## config.mk

```make
export PLATFORM = ihp-sg13g2
export DESIGN_NAME = jk_seq_driver
export DESIGN_NICKNAME = d
export VERILOG_FILES = /design/src/rtl/jk_seq_driver.sv
export SDC_FILE = /design/constraint.sdc
export NUM_CORES = 1
export LEC_CHECK = 0
export BUFFER_PORTS_ARGS = -buffer_cell sg13g2_buf_2
export CORE_MARGIN = 24
export CORE_UTILIZATION = 31
export DETAILED_ROUTE_END_ITERATION = 8
export PLACE_DENSITY = 0.65
export SLEW_MARGIN = 20
export SYNTH_ARGS = -nofsm -noshare
export SYNTH_HDL_FRONTEND = slang
export SYNTH_SLANG_ARGS = --single-unit
```

## constraint.sdc

```tcl
create_clock -name clk -period 2 [get_ports clk]
set_input_delay 0.3 -clock clk [delete_from_list [all_inputs] [get_ports clk]]
set_output_delay 0.3 -clock clk [all_outputs]
set_load 0.02 [all_outputs]
```

## src/rtl/jk_seq_driver.sv

```systemverilog
// JK flop-bank sequencer: converts accepted targets into one-cycle J/K excitation pulses.
// Optional feedback check of q_fb against the shadow state is enabled by JK_SEQ_DRIVER_CHECK_EN.
module jk_seq_driver #(
    parameter int unsigned WIDTH      = 4,
    parameter bit          USE_TOGGLE = 1'b0
) (
    input  logic             clk,
    input  logic             rst_n,
    input  logic             tgt_valid,
    output logic             tgt_ready,
    input  logic [WIDTH-1:0] tgt_data,
    output logic [WIDTH-1:0] j,
    output logic [WIDTH-1:0] k,
    input  logic [WIDTH-1:0] q_fb,
    output logic             busy,
    output logic             err,
    output logic [7:0]       err_cnt
);

`ifdef JK_SEQ_DRIVER_CHECK_EN
    typedef enum logic [1:0] {IDLE, DRIVE, CHECK} state_t;
`else
    typedef enum logic {IDLE, DRIVE} state_t;
`endif

    state_t           state_q, state_d;
    logic [WIDTH-1:0] tgt_q, tgt_d;
    logic [WIDTH-1:0] shadow_q, shadow_d;
    logic [WIDTH-1:0] j_q, j_d, k_q, k_d;
    logic [WIDTH-1:0] exc_j, exc_k;

    always_ff @(posedge clk or negedge rst_n) begin
        if (!rst_n) state_q <= IDLE;
        else        state_q <= state_d;
    end

    always_comb begin
        state_d = state_q;
        case (state_q)
            IDLE:  if (tgt_valid) state_d = DRIVE;
`ifdef JK_SEQ_DRIVER_CHECK_EN
            DRIVE: state_d = CHECK;
            CHECK: state_d = IDLE;
`else
            DRIVE: state_d = IDLE;
`endif
            default: state_d = IDLE;
        endcase
    end

    always_comb begin
        tgt_ready = (state_q == IDLE);
        busy      = (state_q != IDLE);
    end

    // Excitation is registered at accept so j/k never see tgt_data combinationally.
    always_comb begin
        if (USE_TOGGLE) begin
            exc_j = shadow_q ^ tgt_data;
            exc_k = shadow_q ^ tgt_data;
        end else begin
            exc_j = ~shadow_q & tgt_data;
            exc_k = shadow_q & ~tgt_data;
        end
    end

`ifdef JK_SEQ_DRIVER_CHECK_EN
    logic       err_q, err_d;
    logic [7:0] cnt_q, cnt_d;
`endif

    always_comb begin
        tgt_d    = tgt_q;
        shadow_d = shadow_q;
        j_d      = '0;
        k_d      = '0;
`ifdef JK_SEQ_DRIVER_CHECK_EN
        err_d    = err_q;
        cnt_d    = cnt_q;
`endif
        case (state_q)
            IDLE: begin
                if (tgt_valid) begin
                    tgt_d = tgt_data;
                    j_d   = exc_j;
                    k_d   = exc_k;
                end
            end
            DRIVE: shadow_d = tgt_q;
`ifdef JK_SEQ_DRIVER_CHECK_EN
            CHECK: begin
                if (q_fb != shadow_q) begin
                    err_d    = 1'b1;
                    shadow_d = q_fb;
                    if (cnt_q != 8'hFF) cnt_d = cnt_q + 8'd1;
                end
            end
`endif
            default: ;
        endcase
    end

    always_ff @(posedge clk or negedge rst_n) begin
        if (!rst_n) begin
            tgt_q    <= '0;
            shadow_q <= '0;
            j_q      <= '0;
            k_q      <= '0;
        end else begin
            tgt_q    <= tgt_d;
            shadow_q <= shadow_d;
            j_q      <= j_d;
            k_q      <= k_d;
        end
    end

    assign j = j_q;
    assign k = k_q;

`ifdef JK_SEQ_DRIVER_CHECK_EN
    always_ff @(posedge clk or negedge rst_n) begin
        if (!rst_n) begin
            err_q <= 1'b0;
            cnt_q <= '0;
        end else begin
            err_q <= err_d;
            cnt_q <= cnt_d;
        end
    end

    assign err     = err_q;
    assign err_cnt = cnt_q;
`else
    logic unused_q_fb;
    assign unused_q_fb = ^q_fb;
    assign err         = 1'b0;
    assign err_cnt     = '0;
`endif

endmodule

```

## ihp-sg13g2_excerpts/config.mk

```make
# Some lines of ihp-sg13g2/config.mk
# A value set with ?= is a default, which the design's own settings replace.
export DONT_USE_CELLS += \
sg13g2_lgcp_1 \
sg13g2_sighold \
sg13g2_slgcp_1 \
sg13g2_dfrbp_2
export IO_PLACER_V ?= Metal2
export IO_PLACER_H ?= Metal3
export MIN_ROUTING_LAYER    ?= Metal2
export MAX_ROUTING_LAYER    ?= Metal5
```

## ihp-sg13g2_excerpts/tech.lef

```lef
# Some lines of ihp-sg13g2/lef/sg13g2_tech.lef
LAYER Metal1
  TYPE ROUTING ;
  DIRECTION HORIZONTAL ;
  PITCH 0.42 ;
  WIDTH 0.16 ;
END Metal1
LAYER Metal2
  TYPE ROUTING ;
  DIRECTION VERTICAL ;
  PITCH 0.48 ;
  WIDTH 0.20 ;
END Metal2
LAYER Metal3
  TYPE ROUTING ;
  DIRECTION HORIZONTAL ;
  PITCH 0.42 ;
  WIDTH 0.20 ;
END Metal3
LAYER Metal4
  TYPE ROUTING ;
  DIRECTION VERTICAL ;
  PITCH 0.48 ;
  WIDTH 0.20 ;
END Metal4
LAYER Metal5
  TYPE ROUTING ;
  DIRECTION HORIZONTAL ;
  PITCH 0.42 ;
  WIDTH 0.20 ;
END Metal5
# Some lines of ihp-sg13g2/lef/sg13g2_stdcell.lef
SITE CoreSite
  CLASS CORE ;
  SIZE 0.48 BY 3.78 ;
END CoreSite
```

## ihp-sg13g2_excerpts/setRC.tcl

```tcl
# Some lines of ihp-sg13g2/setRC.tcl
# Resistance in kohm and capacitance in pF, per um of wire. Final timing uses extracted values instead.
set_layer_rc -layer Metal2 -resistance 2.53519E-03 -capacitance 1.69121E-04
set_layer_rc -layer Metal3 -resistance 1.54329E-03 -capacitance 1.82832E-04
set_layer_rc -layer Metal4 -resistance 6.31424E-04 -capacitance 1.66454E-04
set_layer_rc -layer Metal5 -resistance 6.84051E-04 -capacitance 8.57431E-05
set_wire_rc -signal -resistance 2.07259E-03 -capacitance 1.73072E-04
set_wire_rc -clock -resistance 2.48603E-03 -capacitance 1.44812E-04
```

## ihp-sg13g2_excerpts/cells.lib

```liberty
/* Excerpt of the cell library that the flow read, with its values unchanged. It holds, for a
   selection of cell families, the type with the most instances after synthesis (run 1). Some cells
   of the worst setup path after layout (run 1) are included. Delay tables are given for some arcs
   of that path, cut to the rows and columns near its slews and loads. Further tables are examples,
   with their first few index points only. Everything else is left out. */
/* ihp-sg13g2/lib/sg13g2_stdcell_typ_1p20V_25C.lib */
library (sg13g2_stdcell_typ_1p20V_25C) {
  delay_model : table_lookup;
  capacitive_load_unit (1,pf);
  leakage_power_unit : "1pW";
  time_unit : "1ns";
  voltage_unit : "1V";
  input_threshold_pct_fall : 50;
  input_threshold_pct_rise : 50;
  nom_temperature : 25;
  nom_voltage : 1.2;
  output_threshold_pct_fall : 50;
  output_threshold_pct_rise : 50;
  slew_lower_threshold_pct_fall : 20;
  slew_lower_threshold_pct_rise : 20;
  slew_upper_threshold_pct_fall : 80;
  slew_upper_threshold_pct_rise : 80;
  operating_conditions (sg13g2_stdcell_typ_1p20V_25C) {
    process : 1;
    temperature : 25;
    voltage : 1.2;
  }
  lu_table_template (TIMING_DELAY_7x7ds1) {
    variable_1 : input_net_transition;
    variable_2 : total_output_net_capacitance;
  }
  power_lut_template (passive_POWER_7x1ds1) {
    variable_1 : input_transition_time;
  }
  cell (sg13g2_buf_1) {
    area : 7.2576;
    cell_leakage_power : 110.317;
    pin (X) {
      direction : "output";
      function : "A";
      timing () {
        related_pin : "A";
        timing_sense : positive_unate;
        timing_type : combinational;
        cell_rise (TIMING_DELAY_7x7ds1) {
          index_1 ("0.0186, 0.0966, 0.174");
          index_2 ("0.0234, 0.039, 0.0648");
          values ( \
            "0.115315, 0.158891, 0.230819", \
            "0.149228, 0.192875, 0.26469", \
            "0.170779, 0.214343, 0.286279" \
          );
        }
      }
    }
    pin (A) {
      direction : "input";
      capacitance : 0.00226339;
      rise_capacitance : 0.00229273;
      fall_capacitance : 0.00223405;
    }
  }
  cell (sg13g2_buf_2) {
    area : 9.072;
    pin (X) {
      direction : "output";
      function : "A";
      timing () {
        related_pin : "A";
        timing_sense : positive_unate;
        timing_type : combinational;
        cell_fall (TIMING_DELAY_7x7ds1) {
          index_1 ("0.0186, 0.0966, 0.174");
          index_2 ("0.001, 0.0468, 0.078");
          values ( \
            "0.0610477, 0.122568, 0.157706", \
            "0.0973287, 0.160149, 0.195372", \
            "0.121182, 0.185907, 0.221283" \
          );
        }
      }
    }
    pin (A) {
      direction : "input";
      capacitance : 0.00261926;
      rise_capacitance : 0.002663;
      fall_capacitance : 0.00257552;
    }
  }
  cell (sg13g2_dfrbpq_1) {
    area : 48.9888;
    cell_leakage_power : 510.516;
    pin (Q) {
      direction : "output";
      function : "IQ";
      timing () {
        related_pin : "CLK";
        timing_sense : non_unate;
        timing_type : rising_edge;
        cell_rise (TIMING_DELAY_7x7ds1) {
          index_1 ("0.0186, 0.0966");
          index_2 ("0.001, 0.0234, 0.039");
          values ( \
            "0.156312, 0.221556, 0.264872", \
            "0.193883, 0.259702, 0.303134" \
          );
        }
      }
    }
    pin (CLK) {
      direction : "input";
      capacitance : 0.00276968;
      rise_capacitance : 0.00296935;
      fall_capacitance : 0.00253673;
      internal_power () {
        rise_power (passive_POWER_7x1ds1) {
          index_1 ("0.0186, 0.0966, 0.174");
          values ( \
            "0.0110468, 0.0106605, 0.0106869" \
          );
        }
      }
    }
    pin (D) {
      direction : "input";
      capacitance : 0.00141962;
      rise_capacitance : 0.00140953;
      fall_capacitance : 0.00142972;
    }
    pin (RESET_B) {
      direction : "input";
      capacitance : 0.00508666;
      rise_capacitance : 0.00509659;
      fall_capacitance : 0.00507838;
    }
    ff (IQ,IQN) {
      clear : "RESET_B'";
      clocked_on : "CLK";
      next_state : "D";
    }
  }
  cell (sg13g2_inv_1) {
    area : 5.4432;
    cell_leakage_power : 63.0032;
    pin (Y) {
      direction : "output";
      function : "!(A)";
      timing () {
        related_pin : "A";
        timing_sense : negative_unate;
        timing_type : combinational;
        cell_fall (TIMING_DELAY_7x7ds1) {
          index_1 ("0.0966, 0.174");
          index_2 ("0.001, 0.0234");
          values ( \
            "0.0396842, 0.11785", \
            "0.0504068, 0.151895" \
          );
        }
      }
    }
    pin (A) {
      direction : "input";
      capacitance : 0.00286745;
      rise_capacitance : 0.0029192;
      fall_capacitance : 0.00281571;
    }
  }
  cell (sg13g2_nor3_1) {
    area : 9.072;
    cell_leakage_power : 95.0841;
    pin (Y) {
      direction : "output";
      function : "!(A+B+C)";
    }
    pin (A) {
      direction : "input";
      capacitance : 0.00301098;
      rise_capacitance : 0.00297013;
      fall_capacitance : 0.00305182;
    }
    pin (B) {
      direction : "input";
      capacitance : 0.00302226;
      rise_capacitance : 0.00301265;
      fall_capacitance : 0.00303188;
    }
    pin (C) {
      direction : "input";
      capacitance : 0.00289876;
      rise_capacitance : 0.00297618;
      fall_capacitance : 0.00282134;
    }
  }
}
```

**Use of the excerpt's cells after synthesis (run 1)**

Cells by type:

| cell | count | area (sq um) |
|---|---|---|
| dfrbpq_1 | 17 | 832.8 |
| inv_1 | 10 | 54.4 |
| buf_1 | 9 | 65.3 |
| nor3_1 | 8 | 72.6 |
| other types (8) | 16 | 234.1 |
| total | 60 | 1259.2 |

**Slew, load and delay along the final worst setup path (run 1)**

With extracted wires. A load is pins plus wire; the timer also models wire resistance, so a delay can differ from the table's value at that load.

- Path kind: reg-to-output
- Launch clock arrival: 0.1683 ns

Arc by arc:

| cell | pins | edges | wire delay to the input (ns) | input transition (ns) | fanout | load capacitance (pF) | cell delay (ns) | output arrival (ns) |
|---|---|---|---|---|---|---|---|---|
| dfrbpq_1 | CLK->Q | rise->rise | 0.0000 | 0.0502 | 4 | 0.0152 | 0.2129 | 0.3812 |
| buf_1 | A->X | rise->rise | 0.0001 | 0.0700 | 8 | 0.0401 | 0.1840 | 0.5653 |
| inv_1 | A->Y | rise->fall | 0.0007 | 0.1687 | 1 | 0.0029 | 0.0582 | 0.6242 |
| buf_2 | A->X | fall->fall | 0.0000 | 0.0407 | 1 | 0.0231 | 0.1009 | 0.7252 |

- Arrival time: 0.7256 ns
- Required time: 1.7000 ns
- Path slack: 0.9744 ns

==> metrics.yaml, run 1 <==
clocking:
  clock-sinks: 17
  htree_levels: 2
  cts_root_buf: "buf_2"
  cts_resized: 0
  clk_pin_slew_ps: 50
  holdBufCountCts: 0
  clockBufferDepth: 2
  cts_setup_buffers: 0
  clock_latency_ps: 170
  numCtsBuffers: 5
  cts_tree: "done"
place:
  dp_hpwl_mm: 1.69
  post-place-cells: 77
  place_congestion: 0.525
  pre_cts_slack_ps: 1040
  io_buffer_count: 16
timing:
  slew-limit-headroom_pct: 91.6
  finClkSkew_ps: 2.68
  drv_fanout: 0
  maxSlewViolCount: 0
  fin_crit_ps: 1030
  holdWs_ps: 258
  worst_slack_ps: 974
  rsz0062_at_grt: "no"
  setup_violations: 0
  hold_violations: 0
  max_freq_ghz: 0.975
  post-route-period-util_pct: 51.3
  fin_tns_setup_ps: 0
  worst_slew_pin_slew_ps: 211
floorplanning:
  die_w_um: 112
  nWellTaps: 0
  coreArea_sq_um: 3830
  row_count: 16
  start_util_pct: 32.9
  io_pins: 30
  die_y_um: 112
  die-area_sq_um: 12500
run:
  maxCapViolCount: 0
logic_synthesis:
  yosys.area_share.simple_pct: 9.22
  yosysSeqAreaShare_pct: 66.1
  synth_comb_area_leader: "buffers and inverters"
  synth_area_leaders: "dfrbpq_1 66%, nor3_1 5.8%, buf_1 5.2%, mux2_2 4.8%, inv_1 4.3%"
  synth-main-ff-cell: "dfrbpq_1"
  synth_commonest_cells: "17 x dfrbpq_1, 10 x inv_1, 9 x buf_1"
  ys_ff_latch: 17
  synth_compound_area_share_pct: 2.88
  yosysWarnings: 1
  muxShareOfSynthArea_pct: 6.20
  synth-xor-area-share_pct: 0
  ys_types: 12
  yosysMostFrequentCell: "dfrbpq_1"
  yosys.area.top_type: "dfrbpq_1"
  postSynthCellCount: 60
  synth_top_area_share_pct: 66.1
  netlist_area_sq_um: 1260
  synth_area_per_cell_sq_um: 21.0
global_route:
  gr-usage-all-layers_pct: 2.40
  grt_overflow_total: 0
  antenna_found_initial: 0
  grt_pass1_wl_mm: 3.11
  grt_max_degree: 9
  grt_pass1_vias: 475
routing:
  drc: 0
  metal4WireLength_um: 3
  postRouteAntennaNets: 0
  wl_per_cell_um: 23.7
  drt_pass1_iterations: 2
  drt-initial-drc-count: 28
  wirelength_mm: 2.02
  vias: 406
  post_drt_via_cell_ratio: 4.78
  dr_wl_metal3_mm: 1.11
  metal2_length_um: 909
finish:
  drive_above_1_share_pct: 29.4
  multiInputGateArea_sq_um: 230
  diodes: 0
  ff_latch_area_sq_um: 833
  fillCellCount: 255
  fin_nets: 95
  syn2layout_area_growth_pct: 12.7
  stdcell_count: 85
pwr:
  total_power_uw: 696
  powerDensity_nw_per_um2: 491
  ir_worst_vdd_uv: 2670
  p_leak_nw: 155
critical_path:
  crit_type: "flip-flop to output port"
  worst-endpoint-required_ps: 1700
  crit_fanout: 8
  crit_arrival_ps: 730
  critPathCaptureType: "output port"
  start_kind: "flip-flop"
outcome:
  status: "finished, final reports clean"
min_path:
  hp-class: "primary input to flip-flop"
==> cells by family after synthesis <==
kind of cell           count (synthesis)
AND/OR/NAND/NOR                       13
other                                  1
AO/OA/AOI/OAI                          4
flip-flops                            17
buffers and inverters                 21
multiplexers                           4
==> final cells by class <==
class	count	share of cell area [%]
inverters	10	3.84
clock inverters	3	1.15
repair buffers	20	12.3
clock buffers	5	3.20
multi-input cells	21	16.2
tie cells	9	4.60
flip-flops and latches	17	58.7
==> through the flow <==
| step | cell area (sq um) | utilization [%] |
|---|---|---|
| after floorplan | 1320 | - |
| final | 1420 | 37.0 |
| after global placement | 1360 | 35.4 |
| after detailed placement | 1360 | 35.4 |
| after global routing | 1420 | 37.0 |
| after CTS | 1420 | 37.0 |
==> state kept, by name, summed over array words and instances, names as in the netlist <==
| name | flops |
|---|---|
| busy | 1 |
| k | 4 |
| j | 4 |
| tgt_q | 4 |
| shadow_q | 4 |
==> report_power, final <==
group / internal (mW) / switching, mW
logic: 0.0259 / 0.0380
registers: 0.501 / 0.00969
clock network: 0.0540 / 0.0680
==> worst max-delay path, cell delays in order (launching register included) <==
cell and delay, ps:
dfrbpq_1 210, buf_1 180, inv_1 60, buf_2 100
==> per-layer routing <==
metal / track usage [%] / part of all wire [%]
Metal5: 0 / 0
Metal4: 0 / 0.15
Metal3: 4.72 / 55
Metal2: 4.87 / 45
==> path summary, 6_finish.rpt <==
| path | depth (start not counted) | startpoint | to | slack (ps) |
|---|---|---|---|---|
| max | 3 | busy | tgt_ready | 970 |
| min | 2 | tgt_data[0] | k[0] | 260 |
| max reg2reg | 3 | busy | tgt_q[1] | 1140 |
| min reg2reg | 1 | shadow_q[0] | j[0] | 260 |
| max in group asynchronous | 2 | rst_n | k[0] | 1410 |
| min in group asynchronous | 1 | rst_n | j[3] | 310 |
==> placed cells by master, fill, tap and decap left out, drive strengths merged <==
cell type and count:
o21ai 4, inv 13, mux2 4, nand2b 1, buf 25, tielo 9
dfrbpq 17, nor3 8, nand2 4
No activity file was read; power rests on OpenSTA's default activity.
==> inputs of run 2 (changes only) <==
--- a/config.mk
+++ b/config.mk
@@ -5,11 +5,12 @@
 export SDC_FILE = /design/constraint.sdc
 export NUM_CORES = 1
 export LEC_CHECK = 0
+export ABC_AREA = 1
 export BUFFER_PORTS_ARGS = -buffer_cell sg13g2_buf_2
 export CORE_MARGIN = 24
 export CORE_UTILIZATION = 31
 export DETAILED_ROUTE_END_ITERATION = 8
-export PLACE_DENSITY = 0.65
+export PLACE_DENSITY = 0.66
 export SLEW_MARGIN = 20
 export SYNTH_ARGS = -nofsm -noshare
 export SYNTH_HDL_FRONTEND = slang
==> constraint.sdc (replaced) <==
create_clock -name clk -period 1.07 [get_ports clk]
set_input_delay 0.1605 -clock clk [delete_from_list [all_inputs] [get_ports clk]]
set_output_delay 0.1605 -clock clk [all_outputs]
set_load 0.02 [all_outputs]
==> run 2 against run 1 <==
Effect of this change:
- die area shrank 2.2%
- routed wire length up 11%
- synthesized cell count rose by 5.0%
- worst setup slack worse by 850 ps
- sequential power grew 86%
- sequential share of layout area grew 0.15 points
- clock skew grew 2.9 ps
- design area down 0.26%
- global-route usage increased by 0.46 points
- first-iteration DRC count down 7.1%
- critical path type unchanged
==> metrics.yaml, run 2 <==
outcome:
  status: "finished, final reports clean"
floorplanning:
  start_util_pct: 34.2  # +1.3 points
  die-area_sq_um: 12200  # -2.2%
  die_y_um: 110  # -1.1%
  io_pins: 30  # unchanged
  nWellTaps: 0  # unchanged
  coreArea_sq_um: 3540  # -7.7%
  row_count: 15  # -1
  die_w_um: 110  # -1.1%
clocking:
  numCtsBuffers: 5  # unchanged
  clockBufferDepth: 2  # unchanged
  cts_root_buf: "buf_2"
  clock_latency_ps: 190  # +20 ps
  holdBufCountCts: 0  # unchanged
  clk_pin_slew_ps: 60  # about the same
  clock-sinks: 17  # unchanged
  cts_tree: "done"
  cts_resized: 0  # unchanged
  htree_levels: 2  # unchanged
  cts_setup_buffers: 0  # unchanged
finish:
  final_cell_mix: "21 x buf_2, 17 x dfrbpq_1, 12 x nand2_1"
  diodes: 0  # unchanged
  syn2layout_area_growth_pct: 16.9
  drive_above_1_share_pct: 25.8  # -3.6 points
  fillCellCount: 223  # -13%
  fin_nets: 99  # +4.2%
  final_common_cell: "buf_2"
critical_path:
  path_cells: "buf_1 > buf_2"
  crit_type: "flip-flop to output port"
  r2r_start: "busy"
  path_buf_inv: 2  # -1
  slowest_stage: "dfrbpq_1"
  worstSetupStartpoint: "busy"
  worst-endpoint-required_ps: 910  # -790 ps
  critPathCaptureType: "output port"
  max_stage_delay_ps: 300  # +90 ps
  crit_arrival_ps: 790  # +60 ps
  start_kind: "flip-flop"
  crit_fanout: 6  # -2
  path_delay_family: "buffers and inverters"
logic_synthesis:
  yosysSeqAreaShare_pct: 68.8  # +2.7 points
  synth_commonest_cells: "17 x dfrbpq_1, 12 x nand2_1, 9 x buf_1"
  synth_comb_area_leader: "simple AND/OR/NAND/NOR gates"
  synth_area_leaders: "dfrbpq_1 69%, nand2_1 7.2%, buf_1 5.4%, nand3_1 3.0%, nor3_1 3.0%"
  yosysMostFrequentCell: "dfrbpq_1"
  synth-main-ff-cell: "dfrbpq_1"
  netlist_area_sq_um: 1210  # -3.9%
  synth_area_per_cell_sq_um: 19.2  # -8.5%
  muxShareOfSynthArea_pct: 0  # -6.2 points
  ys_types: 12  # unchanged
  yosysWarnings: 1  # unchanged
  yosys.area.top_type: "dfrbpq_1"
  synth_compound_area_share_pct: 3.00  # +0.12 points
  postSynthCellCount: 63  # +5.0%
  ys_ff_latch: 17  # unchanged
  synth-xor-area-share_pct: 0  # unchanged
  yosys.area_share.simple_pct: 16.5  # +7.3 points
  synth_top_area_share_pct: 68.8  # +2.7 points
timing:
  holdWs_ps: 95.5  # -163 ps
  post-route-period-util_pct: 88.6
  drv_fanout: 0  # unchanged
  slew-limit-headroom_pct: 91.1  # -0.47 points
  worst_slew_pin_slew_ps: 223  # +11.8 ps
  fin_tns_setup_ps: 0  # unchanged
  hold_violations: 0  # unchanged
  setup_violations: 0  # unchanged
  fin_crit_ps: 948
  maxSlewViolCount: 0  # unchanged
  finClkSkew_ps: 5.61  # +2.92 ps
  rsz0062_at_grt: "no"
  max_freq_ghz: 1.06
routing:
  drt-initial-drc-count: 26  # -7.1%
  drt_pass1_iterations: 3  # +1
  wl_per_cell_um: 25.2  # +6.2%
  vias: 436  # +7.4%
  drc: 0  # unchanged
  wirelength_mm: 2.24  # +11%
  postRouteAntennaNets: 0  # unchanged
  post_drt_via_cell_ratio: 4.90  # +2.6%
place:
  place_congestion: 0.509  # -3.0%
  dp_hpwl_mm: 1.80  # +6.7%
  io_buffer_count: 16  # unchanged
pwr:
  powerDensity_nw_per_um2: 920  # +87%
  ir_worst_vdd_uv: 3410  # +28%
  p_leak_nw: 138  # -11%
global_route:
  grt_pass1_wl_mm: 3.48  # +12%
  grt_overflow_total: 0  # unchanged
  antenna_found_initial: 0  # unchanged
  gr-usage-all-layers_pct: 2.87  # +0.46 points
  grt_max_degree: 9  # unchanged
  grt_pass1_vias: 486  # +2.3%
run:
  maxCapViolCount: 0  # unchanged
min_path:
  hp-class: "primary input to flip-flop"
  min-delay-start: "tgt_data[0]"
==> run 2: cell type report <==
| class | count | area [sq um] | area share (%) |
|---|---|---|---|
| inverter | 6 | 45.4 | 3.21 |
| sequential | 17 | 833 | 58.8 |
| clock buffer | 5 | 45.4 | 3.21 |
| multi-input combinational | 29 | 236 | 16.7 |
| timing repair buffer | 20 | 174 | 12.3 |
| clock inverter | 3 | 16.3 | 1.15 |
| tie | 9 | 65.3 | 4.62 |
==> run 2: logic make-up after synthesis <==
kind of cell	count (synthesis)
buffers and inverters	16
other	1
AO/OA/AOI/OAI	4
flip-flops	17
AND/OR/NAND/NOR	25
==> run 2: power breakdown <==
| part | total (mW) | internal [mW] | switching (mW) |
|---|---|---|---|
| logic | 0.110 | 0.0362 | 0.0735 |
| clock network | 0.242 | 0.101 | 0.141 |
| registers | 0.951 | 0.931 | 0.0197 |
==> run 2: path summary, 6_finish.rpt <==
path / to / slack [ps] / depth (start not counted)
max in group asynchronous: shadow_q[3] / 620 / 2
setup / recovery: busy / 120 / 2
hold / removal: k[0] / 100 / 2
min in group asynchronous: j[1] / 160 / 1
setup reg to reg: k[1] / 300 / 4
hold reg to reg: j[1] / 260 / 1
==> run 2: through the flow <==
step	setup slack (ps)	cells	utilization [%]	area (sq um)	power (mW)
5_1_grt	19.1	89	40.0	1420	1.37
3_3_place_gp	332	81	38.3	1350	1.07
6_report	122	89	40.0	1420	1.30
2_1_floorplan	412	71	-	1270	1.03
3_5_place_dp	320	81	38.3	1350	1.07
4_1_cts	91.8	89	40.0	1420	1.31
==> run 2: per-layer routing <==
metal   global-route usage, %  vias to the layer above  wire length, um
Metal5                      0                        -                0
Metal3                   4.86                        0             1090
Metal1                      -                      243                -
Metal4                      0                        0                0
Metal2                   6.82                      193             1160
==> run 2: worst register-to-register path: stages, from the launching register on <==
cell and delay, ps:
dfrbpq_1 270, inv_8 50, nand2_2 80, buf_1 120, nor3_1 100
==> inputs of run 3 (changes only) <==
--- a/config.mk
+++ b/config.mk
@@ -7,10 +7,13 @@
 export LEC_CHECK = 0
 export ABC_AREA = 1
 export BUFFER_PORTS_ARGS = -buffer_cell sg13g2_buf_2
+export CELL_PAD_IN_SITES_DETAIL_PLACEMENT = 1
+export CELL_PAD_IN_SITES_GLOBAL_PLACEMENT = 1
 export CORE_MARGIN = 24
 export CORE_UTILIZATION = 31
 export DETAILED_ROUTE_END_ITERATION = 8
-export PLACE_DENSITY = 0.66
+export MAX_ROUTING_LAYER = Metal4
+export PLACE_DENSITY = 0.78
 export SLEW_MARGIN = 20
 export SYNTH_ARGS = -nofsm -noshare
 export SYNTH_HDL_FRONTEND = slang
==> run 3 against run 2 <==
Effect of this change:
- clock power grew 2%
- sequential cell count is the same
- non-clock buffer count is the same
- count of clock-buffer cells in the layout is the same
- largest power group unchanged
- sequential power is essentially flat
- highest routed layer unchanged
- final cell count is the same
==> metrics.yaml, run 3 (synthesized netlist as in run 2, its figures left out) <==
routing:
  drt_pass1_iterations: 3  # unchanged
  drc: 0  # unchanged
  metal4WireLength_um: 0  # unchanged
  postRouteAntennaNets: 0  # unchanged
  vias: 450  # +3.2%
  post_drt_via_cell_ratio: 5.06  # +3.2%
  dr_wl_metal3_mm: 1.11  # +2.1%
  wirelength_mm: 2.37  # +5.5%
  metal2_length_mm: 1.26  # +8.8%
  drt-initial-drc-count: 17  # -35%
  wl_per_cell_um: 26.6  # +5.5%
global_route:
  grt_max_degree: 9  # unchanged
  grt_pass1_vias: 515  # +6.0%
  grt_overflow_total: 0  # unchanged
  grt_pass1_wl_mm: 3.74  # +7.7%
  antenna_found_initial: 0  # unchanged
  gr-usage-all-layers_pct: 4.35  # +1.5 points
clocking:
  holdBufCountCts: 0  # unchanged
  numCtsBuffers: 5  # unchanged
  cts_resized: 0  # unchanged
  clock_latency_ps: 190  # about the same
  cts_root_buf: "buf_2"
  clk_pin_slew_ps: 60  # about the same
  clockBufferDepth: 2  # unchanged
  cts_tree: "done"
  clock-sinks: 17  # unchanged
  cts_setup_buffers: 0  # unchanged
  htree_levels: 2  # unchanged
floorplanning:
  io_pins: 30  # unchanged
  coreArea_sq_um: 3540  # unchanged
  die-area_sq_um: 12200  # unchanged
  nWellTaps: 0  # unchanged
  start_util_pct: 34.2  # unchanged
  die_y_um: 110  # unchanged
  die_w_um: 110  # unchanged
  row_count: 15  # unchanged
pwr:
  p_leak_nw: 128  # -7.7%
  ir_worst_vdd_uv: 2000  # -41%
  powerDensity_nw_per_um2: 925  # +0.56%
run:
  maxCapViolCount: 0  # unchanged
place:
  place_congestion: 0.656  # +29%
  placed_area_sq_um: 1350  # unchanged
  dp_hpwl_mm: 1.90  # +5.4%
  pre_cts_slack_ps: 293  # -27.8 ps
  io_buffer_count: 16  # unchanged
finish:
  syn2layout_area_growth_pct: 16.9  # unchanged
  final_cell_mix: "21 x buf_2, 17 x dfrbpq_1, 12 x nand2_1"
  diodes: 0  # unchanged
  fillCellCount: 262  # +17%
  fin_area_sq_um: 1420  # unchanged
  final_common_cell: "buf_2"
  drive_above_1_share_pct: 25.8  # unchanged
  fin_nets: 99  # unchanged
timing:
  slew-limit-headroom_pct: 91.0  # about the same
  maxSlewViolCount: 0  # unchanged
  finClkSkew_ps: 1.90  # -3.71 ps
  setup_violations: 0  # unchanged
  drv_fanout: 0  # unchanged
  fin_crit_ps: 842  # -106 ps
  holdWs_ps: 92.6  # -2.88 ps
  worst_slew_pin_slew_ps: 224  # +1.31 ps
  worst_slack_ps: 228  # +106 ps
  hold_violations: 0  # unchanged
  rsz0062_at_grt: "no"
  post-route-period-util_pct: 78.7  # -9.9 points
  max_freq_ghz: 1.19  # +13%
  fin_tns_setup_ps: 0  # unchanged
critical_path:
  critPathCaptureType: "output port"
  worst-endpoint-required_ps: 910  # about the same
  crit_fanout: 7  # +1
  start_kind: "flip-flop"
  crit_arrival_ps: 680  # -110 ps
  crit_type: "flip-flop to output port"
min_path:
  hp-class: "primary input to flip-flop"
outcome:
  status: "finished, final reports clean"
==> run 3: per-stage QoR <==
step / total power [mW] / cells / utilization (%)
floorplan: 1.03 / 71 / -
global placement: 1.07 / 81 / 38.3
detailed placement: 1.08 / 81 / 38.3
CTS: 1.32 / 89 / 40.0
global route: 1.37 / 89 / 40.0
finish: 1.31 / 89 / 40.0
==> run 3: worst max-delay path: stages (launching register included) <==
cell and delay (ps):
dfrbpq_1 320, inv_8 60, buf_2 110
==> run 3: cell type report <==
type	count	area, sq um	area share, %
Tie cell	9	65.3	4.62
Inverter	6	45.4	3.21
Multi-Input combinational cell	29	236	16.7
Timing Repair Buffer	20	174	12.3
Clock inverter	3	16.3	1.15
Clock buffer	5	45.4	3.21
Sequential cell	17	833	58.8
==> run 3: final timing paths <==
path	startpoint	to	slack, ps	depth (start not counted)
max in group asynchronous	rst_n	shadow_q[0]	620	2
worst max register to register	busy	tgt_q[2]	280	5
min in group asynchronous	rst_n	k[2]	160	1
worst max-delay path	busy	tgt_ready	230	2
worst min-delay path	tgt_data[3]	k[3]	90	2
worst min register to register	shadow_q[2]	j[2]	260	1
==> run 3: layer usage <==
layer	vias to the layer above	share of wire, %	GRT usage, %
Metal3	0	47	4.86
Metal1	242	-	-
Metal5	-	0	-
Metal4	0	0	0
Metal2	208	53	8.05
==> run 3: power by group <==
| part | switching (mW) | internal, mW |
|---|---|---|
| registers | 0.0223 | 0.931 |
| clock network | 0.145 | 0.101 |
| logic | 0.0737 | 0.0362 |
